==> config.mk <==
export PLATFORM = ihp-sg13g2
export DESIGN_NAME = cp0_unit
export DESIGN_NICKNAME = d
export VERILOG_FILES = /design/src/rtl/cp0_pkg.sv /design/src/rtl/cp0_timer.sv /design/src/rtl/cp0_unit.sv
export SDC_FILE = /design/constraint.sdc
export NUM_CORES = 1
export LEC_CHECK = 0
export BUFFER_PORTS_ARGS = -buffer_cell sg13g2_buf_1
export CAP_MARGIN = 5
export CORE_ASPECT_RATIO = 1.4
export CORE_UTILIZATION = 46
export DETAILED_ROUTE_END_ITERATION = 12
export PLACE_DENSITY = 0.79
export SETUP_SLACK_MARGIN = 0.02
export SLEW_MARGIN = 20
export SYNTH_ARGS = -nofsm -noshare
export SYNTH_HDL_FRONTEND = slang
export SYNTH_HIERARCHICAL = 1
export SYNTH_SLANG_ARGS = --single-unit
==> constraint.sdc <==
create_clock -name clk -period 4.7 [get_ports clk]
set_input_delay 0.235 -clock clk [delete_from_list [all_inputs] [get_ports clk]]
set_output_delay 0.235 -clock clk [all_outputs]
set_load 0.005 [all_outputs]
==> src/rtl/cp0_pkg.sv <==
// Shared definitions for the coprocessor-0 block: register numbers,
// exception codes and the bit positions of the SR and Cause fields.
// No logic lives here.
package cp0_pkg;

    // CP0 register numbers as seen by mtc0/mfc0
    localparam logic [4:0] REG_COUNT   = 5'd9;
    localparam logic [4:0] REG_COMPARE = 5'd11;
    localparam logic [4:0] REG_SR      = 5'd12;
    localparam logic [4:0] REG_CAUSE   = 5'd13;
    localparam logic [4:0] REG_EPC     = 5'd14;
    localparam logic [4:0] REG_PRID    = 5'd15;

    typedef enum logic [4:0] {
        EXC_INT     = 5'd0,
        EXC_ADEL    = 5'd4,
        EXC_ADES    = 5'd5,
        EXC_SYSCALL = 5'd8,
        EXC_RI      = 5'd10,
        EXC_OV      = 5'd12
    } exc_code_e;

    // SR fields
    localparam int SR_IE     = 0;
    localparam int SR_EXL    = 1;
    localparam int SR_IM_LSB = 8;

    // Cause fields
    localparam int CAUSE_EXC_LSB = 2;
    localparam int CAUSE_IP_LSB  = 8;
    localparam int CAUSE_BD      = 31;

endpackage

==> src/rtl/cp0_timer.sv <==
// Count/Compare timer: free-running Count, writable Compare, sticky match pending.
// Latency: pending sets on the edge where Count steps onto Compare; a Compare write clears it on the next edge.
// Backpressure: none; Count advances every cycle unconditionally.
module cp0_timer (
    input  logic        clk,
    input  logic        rst_n,
    input  logic        wr_compare,
    input  logic [31:0] wr_dat,
    output logic [31:0] count,
    output logic [31:0] compare,
    output logic        tmr_pend
);

    logic [31:0] count_nxt;

    // Natural 32-bit wrap from FFFF_FFFF to 0
    assign count_nxt = count + 32'd1;

    always_ff @(posedge clk or negedge rst_n) begin
        if (!rst_n) begin
            count    <= '0;
            compare  <= '0;
            tmr_pend <= 1'b0;
        end else begin
            count <= count_nxt;
            if (wr_compare) begin
                compare  <= wr_dat;
                tmr_pend <= 1'b0;
            end else if ((count_nxt == compare) && (compare != 32'd0)) begin
                // Compare of zero means "timer disarmed"
                tmr_pend <= 1'b1;
            end
        end
    end

endmodule

==> src/rtl/cp0_unit.sv <==
// Coprocessor 0 beside the M stage: SR/Cause/EPC/PRId/Count/Compare, interrupt and exception arbitration.
// Latency: req/int_resp/cp0_out/epc_out are combinational; mtc0 and exception state update on the next edge.
// Backpressure: none; req is a single-cycle request, and an mtc0 coinciding with req is dropped.
// Ports: clk/reset (async active-low); we/cp0_addr/cp0_in mtc0, cp0_out mfc0; vpc/bd_in/exc_code_in
// describe the M instruction; hw_int external lines; exl_clr is eret; epc_out, req, int_resp outputs.
module cp0_unit
    import cp0_pkg::*;
#(
    parameter int          NUM_HWINT = 6,
    parameter int          INT_MODE  = 0,
    parameter logic [31:0] PRID      = 32'h0000_4B50
) (
    input  logic                 clk,
    input  logic                 reset,
    input  logic                 we,
    input  logic [4:0]           cp0_addr,
    input  logic [31:0]          cp0_in,
    output logic [31:0]          cp0_out,
    input  logic [31:0]          vpc,
    input  logic                 bd_in,
    input  logic [4:0]           exc_code_in,
    input  logic [NUM_HWINT-1:0] hw_int,
    input  logic                 exl_clr,
    output logic [31:0]          epc_out,
    output logic                 req,
    output logic                 int_resp
);

    // IP/IM carry one extra bit above the external lines for the timer
    localparam int NIP = NUM_HWINT + 1;

    logic [NIP-1:0]       im;
    logic [NIP-1:0]       ip;
    logic [NUM_HWINT-1:0] ip_hw;
    logic                 exl, ie, bd;
    logic [4:0]           exc_code;
    logic [31:0]          epc;
    logic [31:0]          epc_raw;
    logic [31:0]          count, compare;
    logic                 tmr_pend;
    logic                 int_req, exc_req;
    logic                 wr_ok, wr_sr, wr_epc, wr_compare;

    assign ip = {tmr_pend, ip_hw};

    assign int_req  = ie & |(ip & im);
    assign exc_req  = (exc_code_in != 5'd0);
    // Gated with reset so the outputs drop the instant reset asserts,
    // even while exc_code_in is still non-zero.
    assign req      = reset & ~exl & (int_req | exc_req);
    assign int_resp = reset & ~exl & int_req;

    // An instruction that traps does not retire its mtc0
    assign wr_ok      = we & ~req;
    assign wr_sr      = wr_ok & (cp0_addr == REG_SR);
    assign wr_epc     = wr_ok & (cp0_addr == REG_EPC);
    assign wr_compare = wr_ok & (cp0_addr == REG_COMPARE);

    assign epc_raw = bd_in ? (vpc - 32'd4) : vpc;
    assign epc_out = (we && (cp0_addr == REG_EPC)) ? cp0_in : epc;

    cp0_timer u_timer (
        .clk        (clk),
        .rst_n      (reset),
        .wr_compare (wr_compare),
        .wr_dat     (cp0_in),
        .count      (count),
        .compare    (compare),
        .tmr_pend   (tmr_pend)
    );

    generate
        if (INT_MODE == 1) begin : g_edge
            logic [NUM_HWINT-1:0] hw_prev;
            logic [NUM_HWINT-1:0] clr_mask;
            logic                 wr_cause;

            assign wr_cause = wr_ok & (cp0_addr == REG_CAUSE);
            assign clr_mask = wr_cause ? ~cp0_in[CAUSE_IP_LSB +: NUM_HWINT] : '0;

            // Clear is applied first so a coincident rising edge wins
            always_ff @(posedge clk or negedge reset) begin
                if (!reset) begin
                    hw_prev <= '0;
                    ip_hw   <= '0;
                end else begin
                    hw_prev <= hw_int;
                    ip_hw   <= (ip_hw & ~clr_mask) | (hw_int & ~hw_prev);
                end
            end
        end else begin : g_level
            always_ff @(posedge clk or negedge reset) begin
                if (!reset) begin
                    ip_hw <= '0;
                end else begin
                    ip_hw <= hw_int;
                end
            end
        end
    endgenerate

    always_ff @(posedge clk or negedge reset) begin
        if (!reset) begin
            im       <= '0;
            exl      <= 1'b0;
            ie       <= 1'b0;
            bd       <= 1'b0;
            exc_code <= '0;
            epc      <= '0;
        end else if (req) begin
            exl      <= 1'b1;
            bd       <= bd_in;
            epc      <= {epc_raw[31:2], 2'b00};
            exc_code <= int_req ? EXC_INT : exc_code_in;
        end else begin
            if (wr_sr) begin
                im  <= cp0_in[SR_IM_LSB +: NIP];
                exl <= cp0_in[SR_EXL];
                ie  <= cp0_in[SR_IE];
            end
            if (exl_clr) begin
                exl <= 1'b0;
            end
            if (wr_epc) begin
                epc <= {cp0_in[31:2], 2'b00};
            end
        end
    end

    always_comb begin
        cp0_out = '0;
        case (cp0_addr)
            REG_SR: begin
                cp0_out[SR_IM_LSB +: NIP] = im;
                cp0_out[SR_EXL]           = exl;
                cp0_out[SR_IE]            = ie;
            end
            REG_CAUSE: begin
                cp0_out[CAUSE_BD]              = bd;
                cp0_out[CAUSE_IP_LSB +: NIP]   = ip;
                cp0_out[CAUSE_EXC_LSB +: 5]    = exc_code;
            end
            REG_EPC:     cp0_out = epc;
            REG_PRID:    cp0_out = PRID;
            REG_COUNT:   cp0_out = count;
            REG_COMPARE: cp0_out = compare;
            default:     cp0_out = '0;
        endcase
    end

endmodule

==> ihp-sg13g2_excerpts/config.mk <==
# Excerpt of ihp-sg13g2/config.mk
# A value set with ?= is a default, which the design's own settings replace.
export DONT_USE_CELLS += \
sg13g2_lgcp_1 \
sg13g2_sighold \
sg13g2_slgcp_1 \
sg13g2_dfrbp_2
export MIN_ROUTING_LAYER    ?= Metal2
export MAX_ROUTING_LAYER    ?= Metal5
==> ihp-sg13g2_excerpts/tech.lef <==
# Excerpt of ihp-sg13g2/lef/sg13g2_tech.lef
LAYER Metal1
  TYPE ROUTING ;
  DIRECTION HORIZONTAL ;
  PITCH 0.42 ;
  WIDTH 0.16 ;
END Metal1
LAYER Metal2
  TYPE ROUTING ;
  DIRECTION VERTICAL ;
  PITCH 0.48 ;
  WIDTH 0.20 ;
END Metal2
LAYER Metal3
  TYPE ROUTING ;
  DIRECTION HORIZONTAL ;
  PITCH 0.42 ;
  WIDTH 0.20 ;
END Metal3
LAYER Metal4
  TYPE ROUTING ;
  DIRECTION VERTICAL ;
  PITCH 0.48 ;
  WIDTH 0.20 ;
END Metal4
LAYER Metal5
  TYPE ROUTING ;
  DIRECTION HORIZONTAL ;
  PITCH 0.42 ;
  WIDTH 0.20 ;
END Metal5
# Excerpt of ihp-sg13g2/lef/sg13g2_stdcell.lef
SITE CoreSite
  CLASS CORE ;
  SIZE 0.48 BY 3.78 ;
END CoreSite
==> ihp-sg13g2_excerpts/setRC.tcl <==
# Excerpt of ihp-sg13g2/setRC.tcl
# Resistance in kohm and capacitance in pF, per um of wire. Final timing uses extracted values instead.
set_layer_rc -layer Metal2 -resistance 2.53519E-03 -capacitance 1.69121E-04
set_layer_rc -layer Metal3 -resistance 1.54329E-03 -capacitance 1.82832E-04
set_layer_rc -layer Metal4 -resistance 6.31424E-04 -capacitance 1.66454E-04
set_layer_rc -layer Metal5 -resistance 6.84051E-04 -capacitance 8.57431E-05
set_wire_rc -signal -resistance 2.07259E-03 -capacitance 1.73072E-04
set_wire_rc -clock -resistance 2.48603E-03 -capacitance 1.44812E-04
==> ihp-sg13g2_excerpts/cells.lib <==
/* Excerpt of the cell library that the flow read, with its values unchanged. Cells: for some kinds
   of gate, the type with the most instances after synthesis (run 1). Some cells of the worst setup
   path after synthesis (run 1) are included. Delay tables are given for some arcs of that path.
   Other cells, attributes and tables are omitted. */
/* ihp-sg13g2/lib/sg13g2_stdcell_typ_1p20V_25C.lib */
library (sg13g2_stdcell_typ_1p20V_25C) {
  delay_model : table_lookup;
  capacitive_load_unit (1,pf);
  leakage_power_unit : "1pW";
  time_unit : "1ns";
  voltage_unit : "1V";
  nom_temperature : 25;
  nom_voltage : 1.2;
  operating_conditions (sg13g2_stdcell_typ_1p20V_25C) {
    process : 1;
    temperature : 25;
    voltage : 1.2;
  }
  lu_table_template (TIMING_DELAY_7x7ds1) {
    variable_1 : input_net_transition;
    variable_2 : total_output_net_capacitance;
  }
  cell (sg13g2_a21oi_1) {
    area : 9.072;
    cell_leakage_power : 114.477;
    pin (Y) {
      direction : "output";
      function : "!((A1*A2)+B1)";
    }
    pin (A1) {
      direction : "input";
      capacitance : 0.00301392;
    }
    pin (A2) {
      direction : "input";
      capacitance : 0.00304949;
    }
    pin (B1) {
      direction : "input";
      capacitance : 0.00287829;
    }
  }
  cell (sg13g2_and4_1) {
    area : 14.5152;
    pin (X) {
      direction : "output";
      function : "(A*B*C*D)";
      timing () {
        related_pin : "C";
        timing_sense : positive_unate;
        timing_type : combinational;
        cell_rise (TIMING_DELAY_7x7ds1) {
          index_1 ("0.0186, 0.0966, 0.174, 0.3294, 0.6408, 1.263, 2.5074");
          index_2 ("0.001, 0.0234, 0.039, 0.0648, 0.108, 0.18, 0.3");
          values ( \
            "0.135677, 0.218892, 0.264012, 0.336482, 0.456441, 0.65585, 0.988265", \
            "0.163985, 0.247489, 0.292928, 0.36531, 0.48539, 0.684994, 1.01794", \
            "0.185561, 0.270213, 0.315775, 0.388469, 0.508559, 0.708161, 1.04128", \
            "0.219531, 0.307341, 0.353256, 0.42628, 0.546785, 0.74646, 1.07889", \
            "0.270197, 0.363509, 0.410133, 0.483019, 0.603446, 0.803371, 1.13614", \
            "0.337828, 0.445484, 0.495133, 0.56716, 0.688023, 0.887675, 1.21953", \
            "0.431613, 0.562597, 0.6174, 0.694354, 0.817206, 1.01706, 1.35046" \
          );
        }
      }
    }
    pin (A) {
      direction : "input";
      capacitance : 0.00236977;
    }
    pin (B) {
      direction : "input";
      capacitance : 0.00249579;
    }
    pin (C) {
      direction : "input";
      capacitance : 0.00249119;
    }
    pin (D) {
      direction : "input";
      capacitance : 0.00249915;
    }
  }
  cell (sg13g2_dfrbpq_1) {
    area : 48.9888;
    cell_leakage_power : 510.516;
    pin (Q) {
      direction : "output";
      function : "IQ";
    }
    pin (CLK) {
      direction : "input";
      capacitance : 0.00276968;
    }
    pin (D) {
      direction : "input";
      capacitance : 0.00141962;
    }
    pin (RESET_B) {
      direction : "input";
      capacitance : 0.00508666;
    }
    ff (IQ,IQN) {
      clear : "RESET_B'";
      clocked_on : "CLK";
      next_state : "D";
    }
  }
  cell (sg13g2_mux2_1) {
    area : 18.144;
    cell_leakage_power : 246.339;
    pin (X) {
      direction : "output";
      function : "(!S*A0)+(S*A1)";
    }
    pin (A0) {
      direction : "input";
      capacitance : 0.00278055;
    }
    pin (A1) {
      direction : "input";
      capacitance : 0.00288461;
    }
    pin (S) {
      direction : "input";
      capacitance : 0.00505031;
    }
  }
  cell (sg13g2_nand4_1) {
    area : 10.8864;
    pin (Y) {
      direction : "output";
      function : "!(A*B*C*D)";
      timing () {
        related_pin : "D";
        timing_sense : negative_unate;
        timing_type : combinational;
        cell_fall (TIMING_DELAY_7x7ds1) {
          index_1 ("0.0186, 0.0966, 0.174, 0.3294, 0.6408, 1.263, 2.5074");
          index_2 ("0.001, 0.0234, 0.039, 0.0648, 0.108, 0.18, 0.3");
          values ( \
            "0.0829563, 0.26089, 0.383439, 0.585524, 0.924268, 1.4886, 2.429", \
            "0.108794, 0.289985, 0.412895, 0.615797, 0.954387, 1.51909, 2.45905", \
            "0.1265, 0.313436, 0.436884, 0.639755, 0.978807, 1.54337, 2.48389", \
            "0.15249, 0.354015, 0.480567, 0.684932, 1.02435, 1.58912, 2.53059", \
            "0.187634, 0.422377, 0.557601, 0.77073, 1.11463, 1.68012, 2.62139", \
            "0.228723, 0.531543, 0.685669, 0.918641, 1.28188, 1.86062, 2.80524", \
            "0.284925, 0.693449, 0.885356, 1.15815, 1.56272, 2.18255, 3.1595" \
          );
        }
      }
    }
    pin (A) {
      direction : "input";
      capacitance : 0.00287103;
    }
    pin (B) {
      direction : "input";
      capacitance : 0.00301034;
    }
    pin (C) {
      direction : "input";
      capacitance : 0.00302907;
    }
    pin (D) {
      direction : "input";
      capacitance : 0.00299934;
    }
  }
  cell (sg13g2_or4_1) {
    area : 14.5152;
    pin (X) {
      direction : "output";
      function : "(A+B+C+D)";
      timing () {
        related_pin : "B";
        timing_sense : positive_unate;
        timing_type : combinational;
        cell_fall (TIMING_DELAY_7x7ds1) {
          index_1 ("0.0186, 0.0966, 0.174, 0.3294, 0.6408, 1.263, 2.5074");
          index_2 ("0.001, 0.0234, 0.039, 0.0648, 0.108, 0.18, 0.3");
          values ( \
            "0.181325, 0.268258, 0.309495, 0.371542, 0.469797, 0.630878, 0.897487", \
            "0.207851, 0.294941, 0.336359, 0.39829, 0.496781, 0.65741, 0.924235", \
            "0.227657, 0.315357, 0.35701, 0.419156, 0.517663, 0.678368, 0.945088", \
            "0.258387, 0.349032, 0.391333, 0.45422, 0.553224, 0.714335, 0.981001", \
            "0.302247, 0.398725, 0.442148, 0.507058, 0.606433, 0.768389, 1.03559", \
            "0.357029, 0.466293, 0.512459, 0.57855, 0.680087, 0.842298, 1.10993", \
            "0.432133, 0.563084, 0.615348, 0.686853, 0.790873, 0.955316, 1.22272" \
          );
        }
      }
    }
    pin (A) {
      direction : "input";
      capacitance : 0.00258785;
    }
    pin (B) {
      direction : "input";
      capacitance : 0.00249715;
    }
    pin (C) {
      direction : "input";
      capacitance : 0.00246439;
    }
    pin (D) {
      direction : "input";
      capacitance : 0.00238229;
    }
  }
  cell (sg13g2_xnor2_1) {
    area : 14.5152;
    cell_leakage_power : 194.767;
    pin (Y) {
      direction : "output";
      function : "!(A^B)";
    }
    pin (A) {
      direction : "input";
      capacitance : 0.00562179;
    }
    pin (B) {
      direction : "input";
      capacitance : 0.00508831;
    }
  }
}
; ---- Yosys cells after proc, flatten, opt, wreduce, memory -nomap -nowiden
; Cells that the tools add are included.
[word_totals]
regBits = 118
in_bits = 85
output_inout_bits = 66
word_cells = 56
[op_classes]
addsub = 2
n_eq_ne = 7
mux = 16
bitwise_logic = 12
n_reduce_logical = 9
[ops]
columns = op, count
row1 = 2-to-1 mux 32 bit, 4
row2 = case mux 16 bit (3 select lines), 1
row3 = case mux 7 bit (6 select lines), 1
row4 = "adder 32 x 1 -> 32 bit, second input constant", 1
row5 = == test 32 bit, 1
row6 = nonzero test 32 bit, 1
row7 = "subtractor 32 x 3 -> 32 bit, second input constant", 1
row8 = "== test 5 x 4 -> 1 bit, second input constant", 6
row9 = case mux 5 bit (5 select lines), 1
row10 = AND 1 bit, 8
row11 = case mux 2 bit (4 select lines), 1
row12 = AND 7 bit, 1
row13 = OR reduction 7 bit, 1
row14 = 2-to-1 mux 1 bit, 5
row15 = 2-to-1 mux 5 bit, 1
row16 = nonzero test 5 bit, 1
row17 = case mux 1 bit (4 select lines), 1
row18 = nonzero test 2 bit, 2
row19 = case mux 1 bit (3 select lines), 1
row20 = nonzero test 3 bit, 1
row21 = logical AND 1 bit, 2
row22 = inverter 1 bit, 2
row23 = AND reduction 2 bit, 1
row24 = OR 1 bit, 1

; ---- Depth between registers and ports, before layout
; Gate-level depths: netlist (run 1).
[depth]
word_depth = 11
ltp_mapped = 12
depth_no_buf = 10

; ---- Modules after synthesis
; Netlist (run 1), hierarchy kept.
[by_module_without_submodules]
columns = module, instances, cells_per_inst, area_per_inst_um2, seq_area_each_um2
row1 = cp0_timer, 1, 381, 6983.4, 3184.3
row2 = cp0_unit, 1, 441, 6893.1, 2498.4

; ---- Least setup slack after synthesis (run 1)
; Ideal clock, no wire load.
[synth_path]
kind = reg2reg
start = register u_timer.count[2]
end = register u_timer.tmr_pend
setup_ns = 0.129
arrival_ns = 1.587
required_time_ns = 4.571
setup_slack_ns = 2.984
path_stages_with_launch = 12
n_path_buf = 3
synth_period_minus_slack_ns = 1.716
cell_sequence = dfrbpq_1 buf_8 and4_1 buf_8 and3_1 buf_8 nand4_1 mux2_1 a21oi_1 or4_1 or4_1 o21ai_1
[synth_between]
elab_chain_len = 4
[synth_rtl]
columns = item, line_no
row1 = start: declaration, cp0_timer.sv:9  ; output logic [31:0] count,
row2 = start signal: assignment, cp0_timer.sv:25  ; count <= count_nxt;
row3 = adder 32 x 1 -> 32 bit, cp0_timer.sv:17  ; assign count_nxt = count + 32'd1;
row4 = == test 32 bit, cp0_timer.sv:29  ; end else if ((count_nxt == compare) && (compare != 32'd0)) begin
row5 = logical AND 1 bit, cp0_timer.sv:29
row6 = nonzero test 2 bit (no line), n/a
row7 = end signal: assignment, cp0_timer.sv:23  ; tmr_pend <= 1'b0;
row8 = end signal: assignment, cp0_timer.sv:28  ; tmr_pend <= 1'b0;
row9 = end signal: assignment, cp0_timer.sv:31  ; tmr_pend <= 1'b1;
row10 = end: declaration, cp0_timer.sv:11  ; output logic tmr_pend
; No other way between the ends.
; A chain may end at the register's enable or synchronous reset.

; ---- Worst setup path in the final report (run 1)
[layout_path]
start = register im[3]
end = register u_timer.compare[15]
[layout_between]
elab_chain_len = 8
[layout_rtl]
columns = item, line_no
row1 = start: declaration, cp0_unit.sv:32  ; logic [NIP-1:0] im;
row2 = start signal: assignment, cp0_unit.sv:117  ; im <= cp0_in[SR_IM_LSB +: NIP];
row3 = AND 7 bit, cp0_unit.sv:46  ; assign int_req = ie & |(ip & im);
row4 = OR reduction 7 bit, cp0_unit.sv:46
row5 = AND 1 bit, cp0_unit.sv:46
row6 = OR 1 bit, cp0_unit.sv:50  ; assign req = reset & ~exl & (int_req | exc_req);
row7 = AND 1 bit, cp0_unit.sv:50
row8 = inverter 1 bit (no line), n/a
row9 = AND 1 bit, cp0_unit.sv:54  ; assign wr_ok = we & ~req;
row10 = AND 1 bit, cp0_unit.sv:57  ; assign wr_compare = wr_ok & (cp0_addr == REG_COMPARE);
row11 = named net wr_compare, cp0_unit.sv:42  ; logic wr_ok, wr_sr, wr_epc, wr_compare;
row12 = end signal: assignment, cp0_timer.sv:27  ; compare <= wr_dat;
row13 = end: declaration, cp0_timer.sv:10  ; output logic [31:0] compare,
; The timed path passes the listed nets, and every way through them passes these cells.

; ---- The excerpt's cells in the synthesized netlist (run 1)
[synth_cells_by_type]
columns = lib_cell, count, total_area_um2
row1 = dfrbpq_1, 116, 5682.7
row2 = mux2_1, 104, 1887.0
row3 = xnor2_1, 57, 827.4
row4 = a21oi_1, 56, 508.0
row5 = nand4_1, 23, 250.4
row6 = or4_1, 8, 116.1
row7 = and4_1, 5, 72.6
row8 = other types (31), 453, 4532.4
row9 = all cells, 822, 13876.5

; ---- Worst setup path after synthesis (run 1), arc by arc
; Ideal clock, no wire load.
[synth_path_start]
kind = reg2reg
launch_clock_arrival_ns = 0.0000
[synth_arcs]
columns = lib_cell, arc, edges, input_transition_ns, output_load_pF, arc_delay_ns
row1 = dfrbpq_1, CLK -> Q, rise -> rise, 0.0000, 0.0118, 0.1788
row2 = buf_8, A -> X, rise -> rise, 0.0586, 0.0228, 0.0839
row3 = and4_1, C -> X, rise -> rise, 0.0267, 0.0087, 0.1673
row4 = buf_8, A -> X, rise -> rise, 0.0607, 0.0309, 0.0881
row5 = and3_1, A -> X, rise -> rise, 0.0306, 0.0087, 0.1209
row6 = buf_8, A -> X, rise -> rise, 0.0540, 0.0349, 0.0864
row7 = nand4_1, D -> Y, rise -> fall, 0.0322, 0.0101, 0.1598
row8 = mux2_1, S -> X, fall -> rise, 0.1574, 0.0031, 0.1716
row9 = a21oi_1, A2 -> Y, rise -> fall, 0.0340, 0.0025, 0.0557
row10 = or4_1, B -> X, fall -> fall, 0.0370, 0.0026, 0.1937
row11 = or4_1, A -> X, fall -> fall, 0.0407, 0.0033, 0.2026
row12 = o21ai_1, A1 -> Y, fall -> rise, 0.0431, 0.0014, 0.0787
[synth_capture]
arrival_ns = 1.5873
required_time_ns = 4.5710
setup_slack_ns = 2.9836

==> run summary, run 1 <==
The run finished, with violations left. The checks that failed: fanout limit. The initial antenna violation count is 0. In this run the static leakage power is between 0.9 and 1 uW. In this run, the clock network consumes 41.2% of the power. After synthesis, the cell types taking the most area are dfrbpq_1, mux2_1, xnor2_1, a22oi_1, a21oi_1. The internal portion of total power is approximately 2700 uW. The number of nets handed over by synthesis was roughly 900. Setup repair after global routing left no endpoint under its margin. The routed design uses a little over 4000 um of Metal4 wire. The total routing usage reported by global routing came out at between 10 and 15%.

TritonCTS built the clock tree. After the last flow step, the layout net total stands at roughly 1100. In the synthesized netlist, the cells that appear most often are dfrbpq_1, mux2_1, xnor2_1, a21oi_1, nor2_1. The fill cell total of the finished layout is approximately 1600. The per-instance average area after synthesis is roughly 17 um^2. The final cell count without fillers came out at around 1000.

The tool flagged a number of max-cap violations equal to 0. The path class of the tightest hold or removal check is input port to register. The Metal2 wire length came out at about 17000 um.

The number of global-route vias before repair came to 6909. The area share of the largest cell type after synthesis is 41.0%. The storage element area came out at about 5700 um^2. The post-synthesis cell type count came out at 38.

The achievable frequency came out at 393 MHz. Before antenna repair, the detailed router went through 4 iterations. Including well taps, the total number of placed cells is 968. The number of rows created at floorplan is 54.

The starting density of the core came out at a little under half. The slew at the pin closest to its max-slew limit came out at 0.727 ns. The area of the core came out at about 30000 um^2. The design received a total of 0 well taps at floorplan. The first-pass GRT wire length is a little over 50000 um. Dividing the detail-routed wire length by the instance count gives between 30 and 40 um. Of the total power, the share spent switching nets is between 20 and 25%. Clock-pin slew was measured on the worst setup and hold paths at about 0.030 ns. Traced cell by cell, the critical path runs through a22oi_1 -> nand4_1 -> a22oi_1 -> inv_2 -> nor3_1 -> buf_1 -> buf_1 -> mux2_1. For this block, the initial DRC count from the detailed router was 643. The HPWL after detailed placement is ~26000 um.

The max-fanout violation count is 1. The total area of multi-input combinational cells is ~7100 um^2. The tree built by TritonCTS fans out to roughly 120 sinks. At the end of the flow the core is filled with cells to around 54%. The clock skew is about 0.017 ns. Cells with a size suffix above 1 make up under 10% of the layout. The share of total power dissipated in combinational logic is approximately an eighth. The clock passes through at most 3 buffers. The maximum fanout encountered on the critical timing path is 8. The DRC violations left is 0.

The clock latency on the worst-skew pair came out at 0.37 ns. The remaining antenna violation count after routing is 0. In this run the clock root is driven by a buf_8. After detailed routing, the Metal3 layer carries ~13000 um of wire. The area of the die is roughly 44000 um^2. The worst ir drop on vdd came out at 2.33 mV. The H-tree depth reported by CTS came out at 5. The critical-path cell with the highest stage delay is nor3_1. The area of all placed cells without fillers came out at 16200 um^2. The vias after detailed routing came out at between 7000 and 8000. The setup TNS came out at 0 ns.

The count of final setup violators is 0. The number of top-level pins came out at between 150 and 200. The analysis attributes to net switching a power of a little over 700 uW.

The cell area power density is around 210 nW/um^2. The die is roughly 180 um wide. STA classifies the critical path startpoint as a register.

The largest net degree at the start of global routing came out at 17. The critical path in this run is classified as register to register. The die span in y is 241 um. The data arrival time of the critical path is between 2 and 3 ns.

The repair_antennas step left the layout with diodes totalling 0. The share of the cycle needed by the critical path after routing came out at a little over half. The total of cells resized after clock tree synthesis is 0. The number of buffers created by CTS is ~50.

The kind of cell with the highest combined delay along the critical path is simple AND/OR/NAND/NOR gates. The final number of max-transition violations came out at 0. On the worst path, the slowest cell contributes a delay of between 0.5 and 0.6 ns. The count of buffer and inverter cells on the critical path is 3. The type of destination of the critical path is a register. The post-detailed-placement cell area is between 10000 and 15000 um^2. The number of hold-slack violations in the final timing report came to 0. The total overflow reported by the global router came out at 0.

Counting I/O delays and the setup requirement, the final critical path takes about 2.5 ns. The area growth from synthesis to layout is 17.0%. The worst slew slack as a fraction of its limit is 71.0%.

Sequential cells were found to cover approximately 41% of the synthesized design area. The number of instances in the synthesized netlist is ~800. The commonest register cell after synthesis is dfrbpq_1. The sequential fraction of design power came out at a little under half. Among all cell types in the netlist, the one instantiated most often is dfrbpq_1. Using the TritonRoute via totals, the vias-per-cell ratio works out to between 7 and 8. The number of input and output port buffers inserted is around 150. The post-synthesis cell type with the largest combined area is dfrbpq_1. In this run, synthesis produced a sequential element count of roughly 120.

For the worst setup path, the data required time is 4.94 ns. After synthesis the cells add up to ~14000 um^2. The final weighted congestion in routability-driven placement is about 0.55. The number of warnings issued by yosys came out at 4. The final wirelength came out at 33500 um.
## area by class of cell
type,instances,area share (%)
multi-input cells,597,43.7
inverters,46,1.55
clock inverters,12,0.402
repair buffers,216,10.1
clock buffers,49,9.26
flip-flops and latches,116,35.0
## tightest hold or removal path, stage by stage
cell     delay [ns]
buf_1          0.06
a22oi_1        0.06
inv_1          0.03
## stage by stage
step,total power (uW),hold WS (ns),worst slack [ns]
6_report,3430,0.0589,2.15
5_1_grt,3540,0.0428,1.93
4_1_cts,3430,0.00219,2.18
3_5_place_dp,2010,0.307,1.89
3_3_place_gp,2000,0.294,1.99
2_1_floorplan,1840,0.267,2.98
## worst paths after layout
path / startpoint / end / slack [ns] / depth (start not counted)
setup / recovery: im[3] / u_timer/compare[15] / 2.15 / 8
hold / removal: exc_code_in[3] / exc_code[3] / 0.06 / 3
setup reg to reg: im[3] / u_timer/compare[15] / 2.15 / 8
hold reg to reg: u_timer/count[31] / u_timer/count[31] / 0.31 / 1
max in group asynchronous: reset / im[2] / 3.24 / 6
min in group asynchronous: reset / u_timer/compare[21] / 0.23 / 1
## power by group through the flow
stage | sequential, uW | clock [uW] | combinational, uW
finish | 1600 | 1410 | 415
global route | 1620 | 1470 | 455
CTS | 1600 | 1410 | 413
detailed placement | 1610 | 0 | 402
global placement | 1600 | 0 | 395
floorplan | 1570 | 0 | 268
## sequential cells by signal, indices dropped and copies added (netlist names)
register,cells
u_timer/compare,32
u_timer/count,32
epc,30
im,7
ip_hw,6
exc_code,5
bd,1
exl,1
ie,1
u_timer/tmr_pend,1
## routing by layer
layer / up-vias / GRT usage (%) / share of wire (%)
Metal5: - / 0 / 0.20
Metal4: 12 / 1.71 / 12
Metal3: 497 / 13.3 / 37
Metal2: 3428 / 28.1 / 50
Metal1: 3429 / - / -
## placed cells by master, fill, tap and decap left out, drive strengths merged, types with 11 or more instances in the layout
cell | Yosys | routed
nand3 | 20 | 20
buf | 63 | 258
nand2 | 36 | 36
nor2 | 50 | 50
nand4 | 23 | 23
xnor2 | 57 | 57
nor4 | 35 | 35
a21oi | 56 | 56
nor2b | 14 | 14
a22oi | 48 | 48
nor3 | 15 | 15
xor2 | 18 | 18
o21ai | 38 | 38
dfrbpq | 116 | 116
mux2 | 104 | 104
inv | 46 | 58
or2 | 11 | 11
nand2b | 14 | 14
and2 | 18 | 18
## cells by family after synthesis
logic type                share of synthesized area [%]
and+or+nand+nor                                    19.3
AOI/OAI and AO/OA                                  10.4
DFF                                                41.0
buffers and inverters                              7.88
muxes                                              13.6
xor gates and xnor gates                           7.85
## timing repair
item                                   4_1_cts  5_1_grt
setup buffers                                0        0
hold buffers                                 6        1
endpoints found under the hold margin        6        1
Note: power is estimated with default switching activity, not from simulation.
==> run 2: changes to the inputs <==
--- a/config.mk
+++ b/config.mk
@@ -10,7 +10,7 @@
 export CORE_ASPECT_RATIO = 1.4
 export CORE_UTILIZATION = 46
 export DETAILED_ROUTE_END_ITERATION = 12
-export PLACE_DENSITY = 0.79
+export PLACE_DENSITY = 0.82
 export SETUP_SLACK_MARGIN = 0.02
 export SLEW_MARGIN = 20
 export SYNTH_ARGS = -nofsm -noshare
==> constraint.sdc (replaced) <==
create_clock -name clk -period 2.1 [get_ports clk]
set_input_delay 0.105 -clock clk [delete_from_list [all_inputs] [get_ports clk]]
set_output_delay 0.105 -clock clk [all_outputs]
set_load 0.005 [all_outputs]
==> run 2 against run 1 <==
The flow still finishes with violations (fanout limit). Combinational power rose by 140%. Global-route usage rose by 0.84 points. Clock skew fell by 0.0085 ns. Via count rose by 8.1%. Total power rose by 130%. Worst hold slack got worse by 0.028 ns. Utilization rose by 4.1 points.
==> run summary, run 2 (same netlist as run 1, synthesis figures left out) <==
Together, buffers and inverters on the worst path number 0. The worst hold path stage count came out at 3. The repair_antennas step left the layout with diodes totalling 0. The iteration-0 DRC count of the detailed router is ~950. The ratio of routed vias to standard cells is around 7.1. Summed over all failing endpoints, the final setup total negative slack is 0 ns. The share of the cycle needed by the critical path after routing came out at about 93%. The TritonCTS clock tree is done. The worst setup path is captured at a register. The final number of max-transition violations is 0. The worst setup path category is register to register. The die span in y came out at 241 um. Power comes to between 7000 and 8000 uW. The number of hold-slack violations in the final timing report came out at 0. The maximum fanout encountered on the critical timing path came out at 8.

The clock skew came out at 0.00872 ns. Setup repair after global routing left no endpoint under its margin. The total overflow reported by the global router came out at 0. The endpoint identified for the worst register-to-register timing path is u_timer/tmr_pend. The tree built by TritonCTS fans out to about 120 sinks.

The worst slew slack as a fraction of its limit came out at approximately 86%. The max-fanout violation count is 1. The launching element of the worst setup path is u_timer/count[6]. The cell area power density came out at 445 nW/um^2. In this run the top signal layer used is Metal5.

Detailed placement ended at an HPWL of 26800 um. CTS placed an instance of buf_8 at the clock tree root. The kind of cell with the highest combined delay along the critical path is simple AND/OR/NAND/NOR gates. The starting density of the core came out at between 40% and 50%.

Walking the worst path, the cells encountered are and3_2 -> and3_2 -> nand4_1 -> mux2_1 -> a21oi_1 -> or4_1 -> or4_1 -> o21ai_1. The time the final worst path needs with I/O delays and setup is ~2 ns. The checks that failed: fanout limit.

The clock latency on the worst-skew pair is 0.37 ns. The worst setup slack for register-to-register paths is 0.14 ns. The slew at the pin closest to its max-slew limit is around 0.34 ns. The largest individual stage delay along the critical path comes from the cell dfrbpq_1. The tap cell instance count came out at 0. The number of top-level pins is 151. The number of buffers on the longest clock path is 3. Cells with a size suffix above 1 make up between 7 and 8% of the layout.

The total length of routed Metal4 wires came out at between 4000 and 5000 um. The count of final setup violators came out at 0. The DRC violations left came out at 0. From left edge to right edge, the die measures approximately 180 um. The length of the first detailed-routing pass in iterations is 5.

The startpoint kind of the worst setup timing path is a register. The count of nets after finishing came out at roughly 1200. The path with the worst hold slack has its endpoint at epc[27]. The count of maximum capacitance violations is 0. The launch instance of the worst register-to-register path is u_timer/count[6]. The area of the core came out at 29900 um^2. From synthesis to final layout, the design area changed by 25.8%. The most common cell after layout, fill and taps aside is buf_1. On the final layout, the worst hold slack is slightly above 0.03 ns. In this run the static leakage power is roughly 0.93 uW. The initial antenna violation count came out at 0.

The vias after detailed routing is between 7000 and 8000. The critical path required time is approximately 2.3 ns. The worst-case IR drop observed on VDD is 8.31 mV. The Metal2 wire length is around 18000 um. The H-tree generated during clock tree synthesis spans 5 levels. The achievable frequency is 510 MHz. The final weighted congestion in routability-driven placement is 0.577.

The largest net degree at the start of global routing came out at 17. The depth of the worst register-to-register path came out at 8. The fill cell total of the finished layout came out at ~1400. The first-pass GRT wire length is between 50000 and 60000 um. The largest registers in the layout are u_timer/compare x32, u_timer/count x32, epc x30. Wire segments on Metal3 add up to 13700 um in the final route. After clock tree synthesis, the clock-pin slew on the worst setup and hold paths is 0.02 ns. In this run, CTS created clock tree buffers numbering just under 50. Data arrives at the worst endpoint at 2.18 ns. Input and output buffers added on the ports amount to approximately 150. On the worst path, the slowest cell contributes a delay of around 0.28 ns. Once detail routing completed, the nets flagged for antenna violations numbered 0.

The number of global-route vias before repair is between 7000 and 8000. The total routing usage reported by global routing came out at roughly 11%. The area of the die came out at between 40000 and 50000 um^2. The path class of the tightest hold or removal check is input port to register. The run finished, with violations left. Row generation in the floorplan step produced 54 rows. The average routed wire per standard cell is roughly 33 um. The final wirelength is 36800 um. The startpoint of the tightest hold check path is vpc[27]. In the layout the commonest cells are buf_1, dfrbpq_1, mux2_1.
-- run 2: worst register-to-register path, delay by kind of cell (launching register included) --
| kind | cells | stage delay, ns |
|---|---|---|
| compound gates | 2 | 0.21 |
| flops | 1 | 0.28 |
| mux | 1 | 0.18 |
| simple gates | 5 | 1.13 |
-- run 2: report_power, final --
part           total (uW)  switching (uW)  internal (uW)
Clock                3170             895           2270
Sequential           3600             222           3380
Combinational        1010             503            510
Total                7780            1620           6160
-- run 2: worst max path at each step --
stage	endpoint	slack [ns]	cells after the start
after floorplan	u_timer/tmr_pend	0.38	11
after global placement	u_timer/tmr_pend	0.22	9
after detailed placement	u_timer/tmr_pend	0.18	9
after CTS	u_timer/tmr_pend	0.08	9
after global routing	u_timer/tmr_pend	0.05	10
final	u_timer/tmr_pend	0.14	8
-- run 2: area by class of cell --
| type | count | area, um^2 | share of cell area, % |
|---|---|---|---|
| Multi-Input combinational cell | 597 | 7110 | 40.7 |
| Sequential cell | 116 | 5680 | 32.5 |
| Clock inverter | 12 | 65.3 | 0.374 |
| Timing Repair Buffer | 306 | 2850 | 16.3 |
| Inverter | 46 | 252 | 1.44 |
| Clock buffer | 49 | 1500 | 8.61 |
-- run 2: layer usage --
layer | track usage [%] | vias up
Metal1 | - | 3625
Metal2 | 30.2 | 3722
Metal3 | 14.2 | 599
Metal4 | 2.32 | 18
Metal5 | 0 | -
-- run 2: repair_timing --
action                                 in CTS  in global routing
gates resized for setup                     0                  4
setup endpoints to repair                   0                  1
endpoints found under the hold margin      64                  1
setup buffers                               0                 12
hold buffers                               61                  1
-- run 2: metrics by stage --
stage               worst slack [ns]  std cells  instance area [um^2]  utilization, %
floorplan                      0.384        822                 13900               -
global placement               0.225        991                 14800            49.4
detailed placement             0.179        991                 14800            49.4
CTS                           0.0779       1113                 17300            58.0
global route                  0.0508       1126                 17500            58.4
finish                         0.139       1126                 17500            58.4
